File: config.mk
export PLATFORM = asap7
export DESIGN_NAME = fetch_stage
export DESIGN_NICKNAME = d
export VERILOG_FILES = /design/src/rtl/fetch_stage.sv
export SDC_FILE = /design/constraint.sdc
export NUM_CORES = 1
export LEC_CHECK = 0
export BUFFER_PORTS_ARGS = -buffer_cell BUFx2_ASAP7_75t_R
export CORE_MARGIN = 1.2
export CORE_UTILIZATION = 50
export CORNER = TC
export DETAILED_ROUTE_END_ITERATION = 7
export MAX_ROUTING_LAYER = M5
export PLACE_DENSITY = 0.79
export SLEW_MARGIN = 10
export SYNTH_ARGS = -nofsm -noshare
export SYNTH_HDL_FRONTEND = slang
export SYNTH_SLANG_ARGS = --single-unit
File: constraint.sdc
# times in ps, capacitances in fF
create_clock -name clk -period 865 [get_ports clk]
set_clock_uncertainty 5 [all_clocks]
set_input_delay 129.75 -clock clk [delete_from_list [all_inputs] [get_ports clk]]
set_output_delay 129.75 -clock clk [all_outputs]
set_load 1 [all_outputs]
File: src/rtl/fetch_stage.sv
// rtl/fetch_stage.sv - instruction fetch front end: PC, IF/ID register, stall/redirect/halt control
// One-cycle fetch latency: instr at each posedge belongs to the pc of the cycle just ending.
module fetch_stage #(
  parameter int                     ADDR_SIZE  = 32,
  parameter int                     WORD_SIZE  = 32,
  parameter logic [ADDR_SIZE-1:0]   RESET_PC   = '0,
  parameter int                     IMEM_WORDS = 17,
  parameter logic [WORD_SIZE-1:0]   NOP_WORD   = '0
) (
  input  logic                 clk,
  input  logic                 rst,
  input  logic                 stall,
  input  logic                 redirect,
  input  logic [ADDR_SIZE-1:0] redirect_addr,
  input  logic [WORD_SIZE-1:0] instr,
  output logic [ADDR_SIZE-1:0] pc,
  output logic [WORD_SIZE-1:0] ifid_instr,
  output logic [ADDR_SIZE-1:0] ifid_pc4,
  output logic                 ifid_valid,
  output logic                 halted
);

  localparam logic [1:0] BOOT = 2'd0;
  localparam logic [1:0] RUN  = 2'd1;
  localparam logic [1:0] HALT = 2'd2;

  localparam logic [ADDR_SIZE-1:0] PC_LIMIT = ADDR_SIZE'(IMEM_WORDS * 4);

  logic [1:0]           state_q, state_d;
  logic [ADDR_SIZE-1:0] pc_q, pc_d;
  logic [WORD_SIZE-1:0] ifid_instr_q, ifid_instr_d;
  logic [ADDR_SIZE-1:0] ifid_pc4_q, ifid_pc4_d;
  logic                 ifid_valid_q, ifid_valid_d;

  logic [ADDR_SIZE-1:0] pc_plus4;
  logic [ADDR_SIZE-1:0] target;

  assign pc_plus4 = pc_q + ADDR_SIZE'(4);
  assign target   = {redirect_addr[ADDR_SIZE-1:2], 2'b00};

  always_comb begin
    state_d      = state_q;
    pc_d         = pc_q;
    ifid_instr_d = ifid_instr_q;
    ifid_pc4_d   = ifid_pc4_q;
    ifid_valid_d = ifid_valid_q;
    case (state_q)
      BOOT: begin
        ifid_instr_d = NOP_WORD;
        ifid_valid_d = 1'b0;
        state_d      = RUN;
      end
      RUN: begin
        if (redirect) begin
          pc_d         = target;
          ifid_instr_d = NOP_WORD;
          ifid_valid_d = 1'b0;
        end else if (stall) begin
          pc_d = pc_q;
        end else if (pc_q >= PC_LIMIT) begin
          ifid_instr_d = NOP_WORD;
          ifid_valid_d = 1'b0;
          state_d      = HALT;
        end else begin
          ifid_instr_d = instr;
          ifid_pc4_d   = pc_plus4;
          ifid_valid_d = 1'b1;
          pc_d         = pc_plus4;
        end
      end
      HALT: begin
        // Bubbles keep flowing even under stall; only a redirect restarts fetch.
        ifid_instr_d = NOP_WORD;
        ifid_valid_d = 1'b0;
        if (redirect) begin
          pc_d    = target;
          state_d = RUN;
        end
      end
      default: begin
        state_d = BOOT;
      end
    endcase
  end

  always_ff @(posedge clk or posedge rst) begin
    if (rst) begin
      state_q      <= BOOT;
      pc_q         <= RESET_PC;
      ifid_instr_q <= NOP_WORD;
      ifid_pc4_q   <= '0;
      ifid_valid_q <= 1'b0;
    end else begin
      state_q      <= state_d;
      pc_q         <= pc_d;
      ifid_instr_q <= ifid_instr_d;
      ifid_pc4_q   <= ifid_pc4_d;
      ifid_valid_q <= ifid_valid_d;
    end
  end

  assign pc         = pc_q;
  assign ifid_instr = ifid_instr_q;
  assign ifid_pc4   = ifid_pc4_q;
  assign ifid_valid = ifid_valid_q;
  assign halted     = (state_q == HALT);

endmodule

Word-level counts from Yosys, hierarchy flattened. Index checks and enable logic that the tools add are counted.

Flip-flop bits (word level): 99. Logic and storage cells: 44. Output and inout port bits: 98. Bits of input ports: 68.

Multiplexer cells: 18. Reductions and logical operators: 8. Bitwise gates (word level): 3. Add/sub/neg operators: 1. Equal/unequal tests: 8. $lt $le $gt $ge: 1.

Operator list (number): 32-bit 2-to-1 mux (7); 32-bit case mux with 2 select lines (2); 32-bit by 3-bit adder with 32-bit output, second input constant (1); 32-bit by 7-bit >= comparator with 1-bit output, second input constant (1); 4-bit AND reduction (3); 2-bit 2-to-1 mux (4); 2-bit inequality test, second input constant (4); 3-bit inequality test, second input constant (2); 2-bit case mux with 3 select lines (1); 2-bit nonzero test (2); 1-bit 2-to-1 mux (3); 1-bit inverter (3); 2-bit by 1-bit == test with 1-bit output, second input constant (1); 2-bit == test, second input constant (1); 2-bit zero test (1); 1-bit case mux with 2 select lines (1); 2-bit AND reduction (1); 2-bit OR reduction (1).

Logic depth before layout (Yosys ltp). Gate-level depths: netlist of run 1.

Word-level depth: 5. Gate-level depth with buffers: 9. Mapped depth without buffers: 6.

Worst setup path before layout of run 1. OpenSTA, ideal clock, no wires.

Path type: input-to-reg. From: input redirect. To: register ifid_pc4_q[2], in the netlist ifid_pc4[2]. Buffers on the path: 4. Path slack: 478.0 ps. Arrival: 363.2 ps. Stages: 9. Data required time: 841.2 ps. Cells stage by stage: BUFx2 > INVx1 > NAND2x1 > AO21x1 > BUFx2 > AND3x1 > BUFx2 > BUFx2 > OA21x2.

Longest elaborated chain between the ends: 2.

Ends and longest elaborated chain: start: declaration (RTL line 13) `input logic redirect,`; 1-bit inverter (no line); 4-bit AND reduction (no line); end signal: assignment (RTL line 97) `ifid_pc4_q <= ifid_pc4_d;`; end: declaration (RTL line 32) `logic [ADDR_SIZE-1:0] ifid_pc4_q, ifid_pc4_d;`.

No other way between the ends. A chain may end at the register's enable or synchronous reset.

Worst setup path in the final report of run 1.
From: register pc_q[10], in the netlist pc[10]. To: register pc_q[7], in the netlist pc[7].

Longest elaborated chain between the ends: 3.

Ends and longest elaborated chain: start: declaration (RTL line 30) `logic [ADDR_SIZE-1:0] pc_q, pc_d;`; start signal: assignment (RTL line 95) `pc_q <= pc_d;`; 32-bit by 7-bit >= comparator with 1-bit output (RTL line 60) `end else if (pc_q >= PC_LIMIT) begin`; 3-bit inequality test (no line); 4-bit AND reduction (no line).

No other way between the ends.

==> results of run 1 <==
-- worst min path at each step --
stage               startpoint  depth (start not counted)    endpoint  slack, ps
finish              ifid_valid                          1  ifid_valid         51
global route        ifid_valid                          1  ifid_valid         52
CTS                 ifid_valid                          1  ifid_valid         52
detailed placement  ifid_valid                          1  ifid_valid         53
global placement    ifid_valid                          1  ifid_valid         52
floorplan           ifid_valid                          1  ifid_valid         50
-- metrics by stage --
step	util, %	setup WS (ps)	hold WS [ps]	power (mW)
final	64.7	401	51.4	0.270
after CTS	64.4	368	51.8	0.272
after floorplan	-	478	50.1	0.178
after global routing	64.7	387	52.1	0.281
after detailed placement	63.2	296	52.8	0.200
after global placement	63.2	303	52.0	0.199
-- cells by family (layout without fill, tap and decap cells) --
kind of cell	Yosys count	after routing	synth area share [%]
AO/OA/AOI/OAI	104	104	17.3
XOR/XNOR	2	2	0.486
buffers and inverters	127	277	10.3
flip-flops	95	95	54.5
other	2	99	0.133
AND/OR/NAND/NOR	123	123	17.2
-- power by group through the flow --
| stage | logic (mW) | clock network [mW] | registers, mW |
|---|---|---|---|
| 3_3_place_gp | 0.0742 | 0 | 0.125 |
| 3_5_place_dp | 0.0749 | 0 | 0.125 |
| 4_1_cts | 0.0752 | 0.0742 | 0.122 |
| 6_report | 0.0746 | 0.0737 | 0.122 |
| 2_1_floorplan | 0.0565 | 0 | 0.121 |
| 5_1_grt | 0.0792 | 0.0786 | 0.124 |
-- layout make-up --
class / instances / area share [%]
flip-flops and latches: 95 / 42.9
multi-input cells: 229 / 27.6
clock buffers: 11 / 1.55
repair buffers: 162 / 14.3
clock inverters: 4 / 0.417
tie cells: 99 / 5.16
inverters: 100 / 5.24
well taps: 84 / 2.92
-- cells in the final DEF (no fill, tap or decap), types with 4 or more instances in the layout --
cell / netlist / routed
BUFx2: 20 / 159
INVx1: 100 / 99
DFFASRHQNx1: 95 / 95
TIEHIx1: 1 / 95
AO21x1: 48 / 47
NOR2x1: 35 / 35
AND2x2: 27 / 27
AOI22x1: 18 / 18
OAI21x1: 15 / 15
OR3x1: 12 / 12
OR2x2: 10 / 10
AND3x1: 9 / 9
OR4x1: 9 / 9
BUFx4: 0 / 9
OAI22x1: 7 / 7
NAND2x1: 6 / 6
OA21x2: 6 / 6
AND4x1: 5 / 5
TIELOx1: 1 / 4
-- per-layer routing --
layer	wire length [um]	GRT usage [%]	vias up
M2	529	21.1	2622
M3	671	17.0	385
M7	0	-	-
M1	-	-	1825
M6	0	-	0
M4	149	3.33	97
M5	96	4.29	0
-- registers in the layout, indices dropped and copies added, names as in the netlist --
| name | count |
|---|---|
| pc | 30 |
| ifid_pc4 | 30 |
| state_q | 2 |
| ifid_valid | 1 |
| ifid_instr | 32 |
==> summary.md, run 1 <==
| Metric | Value |
|---|---|
| RD Place Congestion | `0.606` |
| Antenna Violating Nets Remaining | `0` |
| Post-synth top area cell | `DFFASRHQNx1` |
| DRT iter0 DRCs | `140` |
| CP arrival | `between 500 and 600 ps` |
| Critical path's slowest cell | `OA211x2` |
| Startpoint types | `flop` |
| Nets | `764` |
| Switching power share of the total | `37.8%` |
| Slew HR | `27.9%` |
| Register bit total from synthesis | `95` |
| CP Buf/Inv Count | `0` |
| Pre-Repair DR Iteration Count | `4` |
| Synth top area share | `between 50% and 60%` |
| CP Depth | `6` |
| Worst Setup SP | `pc[10]` |
| CTS tree | `built` |
| Buffers on Ports | `around 160` |
| Chip height | `13.9 um` |
| Crit path cell chain | `AND4x1, AND5x1, AND4x2, OA211x2, NAND2x2, AO32x1` |
| Total die area | `between 150 and 200 um^2` |
| Max-cap viol count | `0` |
| Mapped Cells | `roughly 450` |
| Crit path max fanout | `33` |
| Total number of vias | `between 4,000 and 5,000` |
| Setup slack, reg-to-reg | `401 ps` |
| Reg power frac | `45.2%` |
| Unrepaired setup endpoints after global routing | `false` |
| Clk pin slew, worst setup/hold paths | `28 ps` |
| Routed len/inst | `1.84 um` |
| Num CTS Buffers | `9` |
| Synth Area per Inst | `0.146 um^2` |
| Clock Latency Late Sink | `67 ps` |
| Asr flop ratio synth | `between 90% and 100%` |
| CP endpoint | `pc[7]` |
| Hold Buf Count CTS | `0` |
| Total congestion overflow | `0` |
| Die extent in x | `13.9 um` |
| Clk pwr share | `27.2%` |
| Post-synthesis sequential area ratio | `54.5%` |
| Clock Sink Count | `95` |
| IO Count | `between 150 and 200` |
| Cells after DPL | `767` |
| R2R depth | `6` |
| Setup crit end kind | `flop` |
| Kind of critical path | `reg -> reg` |
| Finished Cell Area | `84.0 um^2` |
| Worst Hold Class | `reg -> reg` |
| Final Hold Viols | `0` |
| Vias in the first global route | `about 4,700` |
| Most frequent cell after synthesis | `INVx1` |
| Critical path's largest stage delay | `103 ps` |
| Fin crit period | `~460 ps` |
| Combinational Power Share | `27.6%` |
| Number of vias per cell | `6.29` |
| Residual DRC | `0` |
| RR Endpoint | `pc[7]` |
| Ranking of synthesized cells by area | `DFFASRHQNx1 (55%), INVx1 (6.6%), AO21x1 (6.4%), NOR2x1 (4.6%), AOI22x1 (4.0%)` |
| Slew @ Worst Pin | `231 ps` |
| Highest Clock Rate | `2150 MHz` |
| Finished Layout Cells | `784` |
| Ant diodes | `0` |
| Post-CTS sizing | `0` |
| Pwr/cell area | `between 3000 and 4000 nW/um^2` |
| Status | `finished clean` |
| Share of layout cells above drive strength 1 | `between 30% and 40%` |
| Core Box Area | `130 um^2` |
| Final setup vio count | `0` |
| Crit path max-delay family | `simple AND/OR/NAND/NOR gates` |
| Post-Syn Area | `66.0 um^2` |
| Static Leak | `59.9 nW` |
| Pint | `168 uW` |
| YS warnings | `1` |
| Setup_tns | `0 ps` |
| Placed inst area | `between 80 and 90 um^2` |
| Sequential standard cell area | `36.0 um^2` |
| Net switching power | `102 uW` |
| Row Count | `42` |
| Netlist cell types | `36` |
| Worst reg2reg startpoint | `pc[10]` |
| Clk buf depth | `2` |
| Synth top cells by count | `INVx1 (100), DFFASRHQNx1 (95), AO21x1 (48), NOR2x1 (35), AND2x2 (27)` |
| Routed Wire Length | `1.45 mm` |
| Final worst path period share | `a little over half` |
| WP data required | `a little over 900 ps` |
| Htree depth | `3` |
| First-pass GRT wire length | `2.30 mm` |
| Multi-input gate area | `23.1 um^2` |
| Filler Cell Count | `roughly 690` |
| Detailed placement HPWL | `approximately 1.1 mm` |
| Synthesis-to-finish area growth | `27.2%` |
| Largest net degree at the start of global routing | `61` |
| CTS root buf | `BUFx4` |
| Ys flop type | `DFFASRHQNx1` |
| Post-CTS setup buffers | `0` |
| Tot GR Track Use | `about an eighth` |
| VDD IR max | `0.00107 V` |
| Initial Util | `50.9%` |
| Max-slew violation count | `0` |
No activity file was read; power rests on OpenSTA's default activity.
==> inputs of run 2 (changes only) <==
--- a/config.mk
+++ b/config.mk
@@ -5,13 +5,14 @@
 export SDC_FILE = /design/constraint.sdc
 export NUM_CORES = 1
 export LEC_CHECK = 0
+export ABC_AREA = 1
 export BUFFER_PORTS_ARGS = -buffer_cell BUFx2_ASAP7_75t_R
 export CORE_MARGIN = 1.2
-export CORE_UTILIZATION = 50
+export CORE_UTILIZATION = 49
 export CORNER = TC
 export DETAILED_ROUTE_END_ITERATION = 7
 export MAX_ROUTING_LAYER = M5
-export PLACE_DENSITY = 0.79
+export PLACE_DENSITY = 0.78
 export SLEW_MARGIN = 10
 export SYNTH_ARGS = -nofsm -noshare
 export SYNTH_HDL_FRONTEND = slang
==> constraint.sdc (replaced) <==
# times in ps, capacitances in fF
create_clock -name clk -period 406 [get_ports clk]
set_clock_uncertainty 5 [all_clocks]
set_input_delay 60.9 -clock clk [delete_from_list [all_inputs] [get_ports clk]]
set_output_delay 60.9 -clock clk [all_outputs]
set_load 1 [all_outputs]
==> summary.md, run 2 <==
| Metric | Value |
|---|---|
| Status | `finished clean` |
| Routed len/inst | `1.75 um` |
| Ys flop type | `DFFASRHQNx1` |
| Register bit total from synthesis | `95` |
| M3 Routed Length | `798 um` |
| Final worst path period share | `between 80% and 90%` |
| Clk buf depth | `2` |
| Total congestion overflow | `0` |
| Routed Wire Length | `roughly 1.7 mm` |
| Unrepaired setup endpoints after global routing | `false` |
| Largest net degree at the start of global routing | `60` |
| Synth top cells by count | `INVx1 (144), DFFASRHQNx1 (95), NAND2x1 (70), AND2x2 (43), OAI21x1 (38)` |
| Buffers on Ports | `159` |
| Cells after DPL | `between 900 and 1,000` |
| Highest Clock Rate | `about 2900 MHz` |
| Pwr Total | `between 1 and 1.5 mW` |
| IO Count | `166` |
| Detailed placement HPWL | `1.33 mm` |
| Most frequent cell after synthesis | `INVx1` |
| CTS root buf | `BUFx4` |
| Number of vias per cell | `6.02` |
| Final setup vio count | `0` |
| Total number of vias | `approximately 5,800` |
| Residual DRC | `0` |
| Max reg flops | `32` |
| Worst reg2reg startpoint | `state_q[0]` |
| Commonest non-fill, non-tap cell in the layout | `BUFx2` |
| Pre-Repair DR Iteration Count | `3` |
| Startpoint types | `flop` |
| Max-slew violation count | `0` |
| Fin crit period | `348 ps` |
| Share of layout cells above drive strength 1 | `31.2%` |
| Synth top area share | `44.6%` |
| Final Hold Viols | `0` |
| First-pass GRT wire length | `2.67 mm` |
| Synth Area per Inst | `0.134 um^2` |
| CP arrival | `approximately 390 ps` |
| Htree depth | `3` |
| Post-synth top area cell | `DFFASRHQNx1` |
| Vias in the first global route | `between 5,000 and 6,000` |
| Setup_tns | `0 ps` |
| Static Leak | `~68 nW` |
| Tot GR Track Use | `11.6%` |
| Setup crit end kind | `flop` |
| Slew HR | `42.0%` |
| Commonest cells after routing, fill and taps aside | `BUFx2 (176), INVx1 (143), DFFASRHQNx1 (95), TIEHIx1 (95), NAND2x1 (70)` |
| Post-CTS sizing | `0` |
| Num CTS Buffers | `9` |
| Pwr/cell area | `around 10000 nW/um^2` |
| Slew @ Worst Pin | `186 ps` |
| Total die area | `232 um^2` |
| Die extent in x | `15.2 um` |
| Wire length on M2 | `630 um` |
| RD Place Congestion | `0.594` |
| Clock Latency Late Sink | `about 66 ps` |
| Max-cap viol count | `0` |
| Row Count | `46` |
| Filler Cell Count | `825` |
| Mapped Cells | `601` |
| Chip height | `15.2 um` |
| Clock Sink Count | `95` |
| Worst Setup SP | `state_q[0]` |
| YS warnings | `1` |
| Antenna Violating Nets Remaining | `0` |
| Kind of critical path | `reg -> reg` |
| VDD IR max | `0.00288 V` |
| Worst Hold Class | `in -> reg` |
| Finished Layout Cells | `~970` |
| Netlist cell types | `30` |
| DRT iter0 DRCs | `around 170` |
| Nets | `936` |
| Post-synthesis sequential area ratio | `approximately 45%` |
| WP data required | `448 ps` |
| Initial Util | `approximately half` |
| Clk pin slew, worst setup/hold paths | `29 ps` |
| Post-Syn Area | `80.7 um^2` |
| Core Box Area | `approximately 160 um^2` |
| Synthesis-to-finish area growth | `24.9%` |
| CTS tree | `built` |
| Asr flop ratio synth | `100%` |
| M4 WL post-DR | `196 um` |
| Ant diodes | `0` |
| Worst hold start | `instr[29]` |
| Crit path max fanout | `20` |
| Ranking of synthesized cells by area | `DFFASRHQNx1 (45%), INVx1 (7.8%), NAND2x1 (7.6%), OAI22x1 (5.8%), OAI21x1 (5.5%)` |
-- run 2: cell count changes in the layout (fill, tap and decap cells not counted), moves of 18 or more --
cell     delta
AO21x1     -20
AOI21x1    +25
AOI22x1    -18
INVx1      +44
NAND2x1    +64
OAI21x1    +23
OAI22x1    +25
-- run 2: repair_timing --
action,in CTS,in global routing
hold endpoints to repair,1,15
setup buffers,0,0
hold buffers,1,15
-- run 2: critical path, cell delays in order (launching register included) --
cell	delay, ps
DFFASRHQNx1	82
INVx3	25
NOR2x2	23
INVx2	32
AO21x1	33
INVx1	14
AOI21x1	17
BUFx3	49
NOR2x1	25
AOI21x1	16
-- run 2: cell families (layout without fill, tap and decap cells) --
logic type             after synthesis  in the layout  synth area share [%]
AO/OA/AOI/OAI                      126            126                  18.4
XOR/XNOR                            11             11                  2.19
buffers and inverters              177            352                  11.7
flip-flops                          95             95                  44.6
other                                2             99                 0.108
AND/OR/NAND/NOR                    190            190                  22.9
-- run 2: layer usage --
metal | global-route usage, % | part of all wire [%]
M7 | - | 0
M6 | - | 0
M5 | 2.80 | 3.9
M4 | 2.79 | 12
M3 | 17.5 | 47
M2 | 20.7 | 37
-- run 2: layout make-up --
| cell class | count | area [um^2] | share of cell area (%) |
|---|---|---|---|
| clock inverter | 5 | 0.875 | 0.868 |
| inverter | 151 | 6.77 | 6.71 |
| sequential | 95 | 36.0 | 35.7 |
| tap | 92 | 2.68 | 2.66 |
| multi-input combinational | 327 | 35.1 | 34.8 |
| clock buffer | 11 | 1.20 | 1.19 |
| timing repair buffer | 185 | 13.8 | 13.7 |
| tie | 99 | 4.33 | 4.30 |
-- run 2: worst paths after layout --
kind,cells past startpoint,end,slack (ps)
max,9,pc[15],58
min,3,ifid_instr[29],3
max reg2reg,9,pc[15],58
min reg2reg,1,ifid_valid,51
max in group asynchronous,3,pc[6],245
min in group asynchronous,2,ifid_pc4[31],17
-- run 2: power by group --
part / switching [mW] / internal [mW] / leakage [nW] / total, mW
sequential: 0.0756 / 0.257 / 14.3 / 0.332
clock: 0.0986 / 0.0598 / 1.99 / 0.158
combinational: 0.313 / 0.198 / 51.9 / 0.510
-- run 2: stage by stage --
step	hold WS (ps)	utilization [%]	instance area [um^2]	setup WS, ps
final	3.21	63.7	101	58.2
after global routing	-0.512	63.7	101	47.4
after CTS	0.206	63.0	99.7	60.9
after detailed placement	52.2	61.6	97.5	64.6
after global placement	51.8	61.6	97.5	70.0
after floorplan	50.2	-	84.9	88.9
==> inputs of run 3 (changes only) <==
--- a/config.mk
+++ b/config.mk
@@ -5,10 +5,9 @@
 export SDC_FILE = /design/constraint.sdc
 export NUM_CORES = 1
 export LEC_CHECK = 0
-export ABC_AREA = 1
 export BUFFER_PORTS_ARGS = -buffer_cell BUFx2_ASAP7_75t_R
 export CORE_MARGIN = 1.2
-export CORE_UTILIZATION = 49
+export CORE_UTILIZATION = 47
 export CORNER = TC
 export DETAILED_ROUTE_END_ITERATION = 7
 export MAX_ROUTING_LAYER = M5
==> summary.md, run 3 (synthesis gave the netlist of run 1 again) <==
| Metric | Value |
|---|---|
| Status | `finished clean` |
| Commonest cells after routing, fill and taps aside | `BUFx2 (160), INVx1 (99), DFFASRHQNx1 (95), TIEHIx1 (95), AO21x1 (47)` |
| WP data required | `461 ps` |
| Total number of vias | `5,015` |
| Detailed placement HPWL | `1.16 mm` |
| Total die area | `203 um^2` |
| Fin crit period | `376 ps` |
| Die extent in x | `around 14 um` |
| Setup_tns | `0 ps` |
| Num CTS Buffers | `9` |
| Residual DRC | `0` |
| CP arrival | `431 ps` |
| VDD IR max | `0.00302 V` |
| CTS tree | `built` |
| Row Count | `43` |
| Ant diodes | `0` |
| Pre-Repair DR Iteration Count | `4` |
| Pwr Total | `608 uW` |
| RD Place Congestion | `0.606` |
| R2R depth | `6` |
| Chip height | `14.3 um` |
| Hold Buf Count CTS | `0` |
| Largest net degree at the start of global routing | `between 50 and 60` |
| Buffers on Ports | `159` |
| Setup crit end kind | `flop` |
| DRT iter0 DRCs | `106` |
| Initial Util | `48.3%` |
| Nets | `approximately 780` |
| Max-cap viol count | `0` |
| Routed len/inst | `1.88 um` |
| WHS Path Cells | `2` |
| Max-slew violation count | `0` |
| CTS root buf | `BUFx4` |
| Clock Latency Late Sink | `approximately 66 ps` |
| Total congestion overflow | `0` |
| Vias in the first global route | `4,706` |
| Final Core Density | `between 60% and 70%` |
| Tot GR Track Use | `11.7%` |
| Startpoint types | `flop` |
| Setup WS pre-CTS | `35.8 ps` |
| Setup ws final | `30.2 ps` |
| Core Box Area | `~140 um^2` |
| Unrepaired setup endpoints after global routing | `false` |
| Static Leak | `between 60 and 70 nW` |
| Final worst path period share | `92.6%` |
| Slew HR | `45.4%` |
| Clock Sink Count | `95` |
| Clk buf depth | `2` |
| Share of layout cells above drive strength 1 | `approximately a third` |
| Max reg flops | `32` |
| Htree depth | `3` |
| Post-CTS sizing | `0` |
| Final setup vio count | `0` |
| Slew @ Worst Pin | `175 ps` |
| Post-CTS setup buffers | `0` |
| Commonest non-fill, non-tap cell in the layout | `BUFx2` |
| Number of vias per cell | `between 6 and 7` |
| Highest Clock Rate | `2660 MHz` |
| Crit path max fanout | `19` |
| First-pass GRT wire length | `2.39 mm` |
| Clk pin slew, worst setup/hold paths | `28 ps` |
| Synthesis-to-finish area growth | `29.3%` |
| Final Hold Viols | `0` |
| Routed Wire Length | `1.50 mm` |
| IO Count | `166` |
| Kind of critical path | `reg -> reg` |
| Pwr/cell area | `between 7000 and 8000 nW/um^2` |
| Worst Hold Class | `in -> reg` |
| Antenna Violating Nets Remaining | `0` |
-- run 3: changes by cell type in the layout (fill, tap and decap cells not counted), moves of 18 or more --
cell     change
NAND2x1     -64
INVx1       -44
AOI21x1     -25
OAI22x1     -25
OAI21x1     -23
AO21x1      +20
AOI22x1     +18
-- run 3: path summary, 6_finish.rpt --
check / start / end / slack [ps]
min in group asynchronous: rst / ifid_pc4[12] / 16
worst max-delay path: pc[14] / pc[7] / 30
worst min-delay path: instr[8] / ifid_instr[8] / 6
worst max register to register: pc[14] / pc[7] / 30
max in group asynchronous: rst / ifid_instr[24] / 247
worst min register to register: ifid_valid / ifid_valid / 52
-- run 3: final cells by class --
class / count / area, um^2
fill: 718 / 51.3
timing repair buffer: 173 / 13.0
sequential: 95 / 36.0
inverter: 100 / 4.40
clock buffer: 14 / 1.78
clock inverter: 2 / 0.219
tap: 86 / 2.51
tie: 99 / 4.33
multi-input combinational: 229 / 23.1
-- run 3: stage by stage --
stage,area (um^2),hold slack [ps],std cells
3_3_place_gp,83.4,51.9,782
3_5_place_dp,83.4,53.2,782
6_report,85.4,6.23,798
2_1_floorplan,70.3,50.1,550
4_1_cts,85.4,5.35,798
5_1_grt,85.4,2.35,798
-- run 3: per-layer routing --
| layer | part of all wire, % | vias to the layer above | routed length [um] | global-route usage [%] |
|---|---|---|---|---|
| M3 | 46 | 417 | 688 | 17.1 |
| M2 | 38 | 2654 | 564 | 20.6 |
| M1 | - | 1848 | - | - |
| M5 | 6.0 | 0 | 90 | 3.93 |
| M7 | 0 | - | 0 | - |
| M4 | 11 | 96 | 160 | 2.61 |
| M6 | 0 | 0 | 0 | - |
-- run 3: power by group --
group          leakage (nW)  switching (mW)  total [mW]  internal [mW]
Clock                  2.58          0.0914       0.176         0.0848
Combinational          44.5          0.0926       0.175         0.0819
Sequential             14.7          0.0364       0.257          0.221
-- run 3: worst max-delay path, stage by stage, from the launching register on --
cell and delay, ps:
DFFASRHQNx1 78, AND4x1 38, AND5x1 42, AND4x2 47, OA211x2 53, NAND2x2 53
AO32x1 51
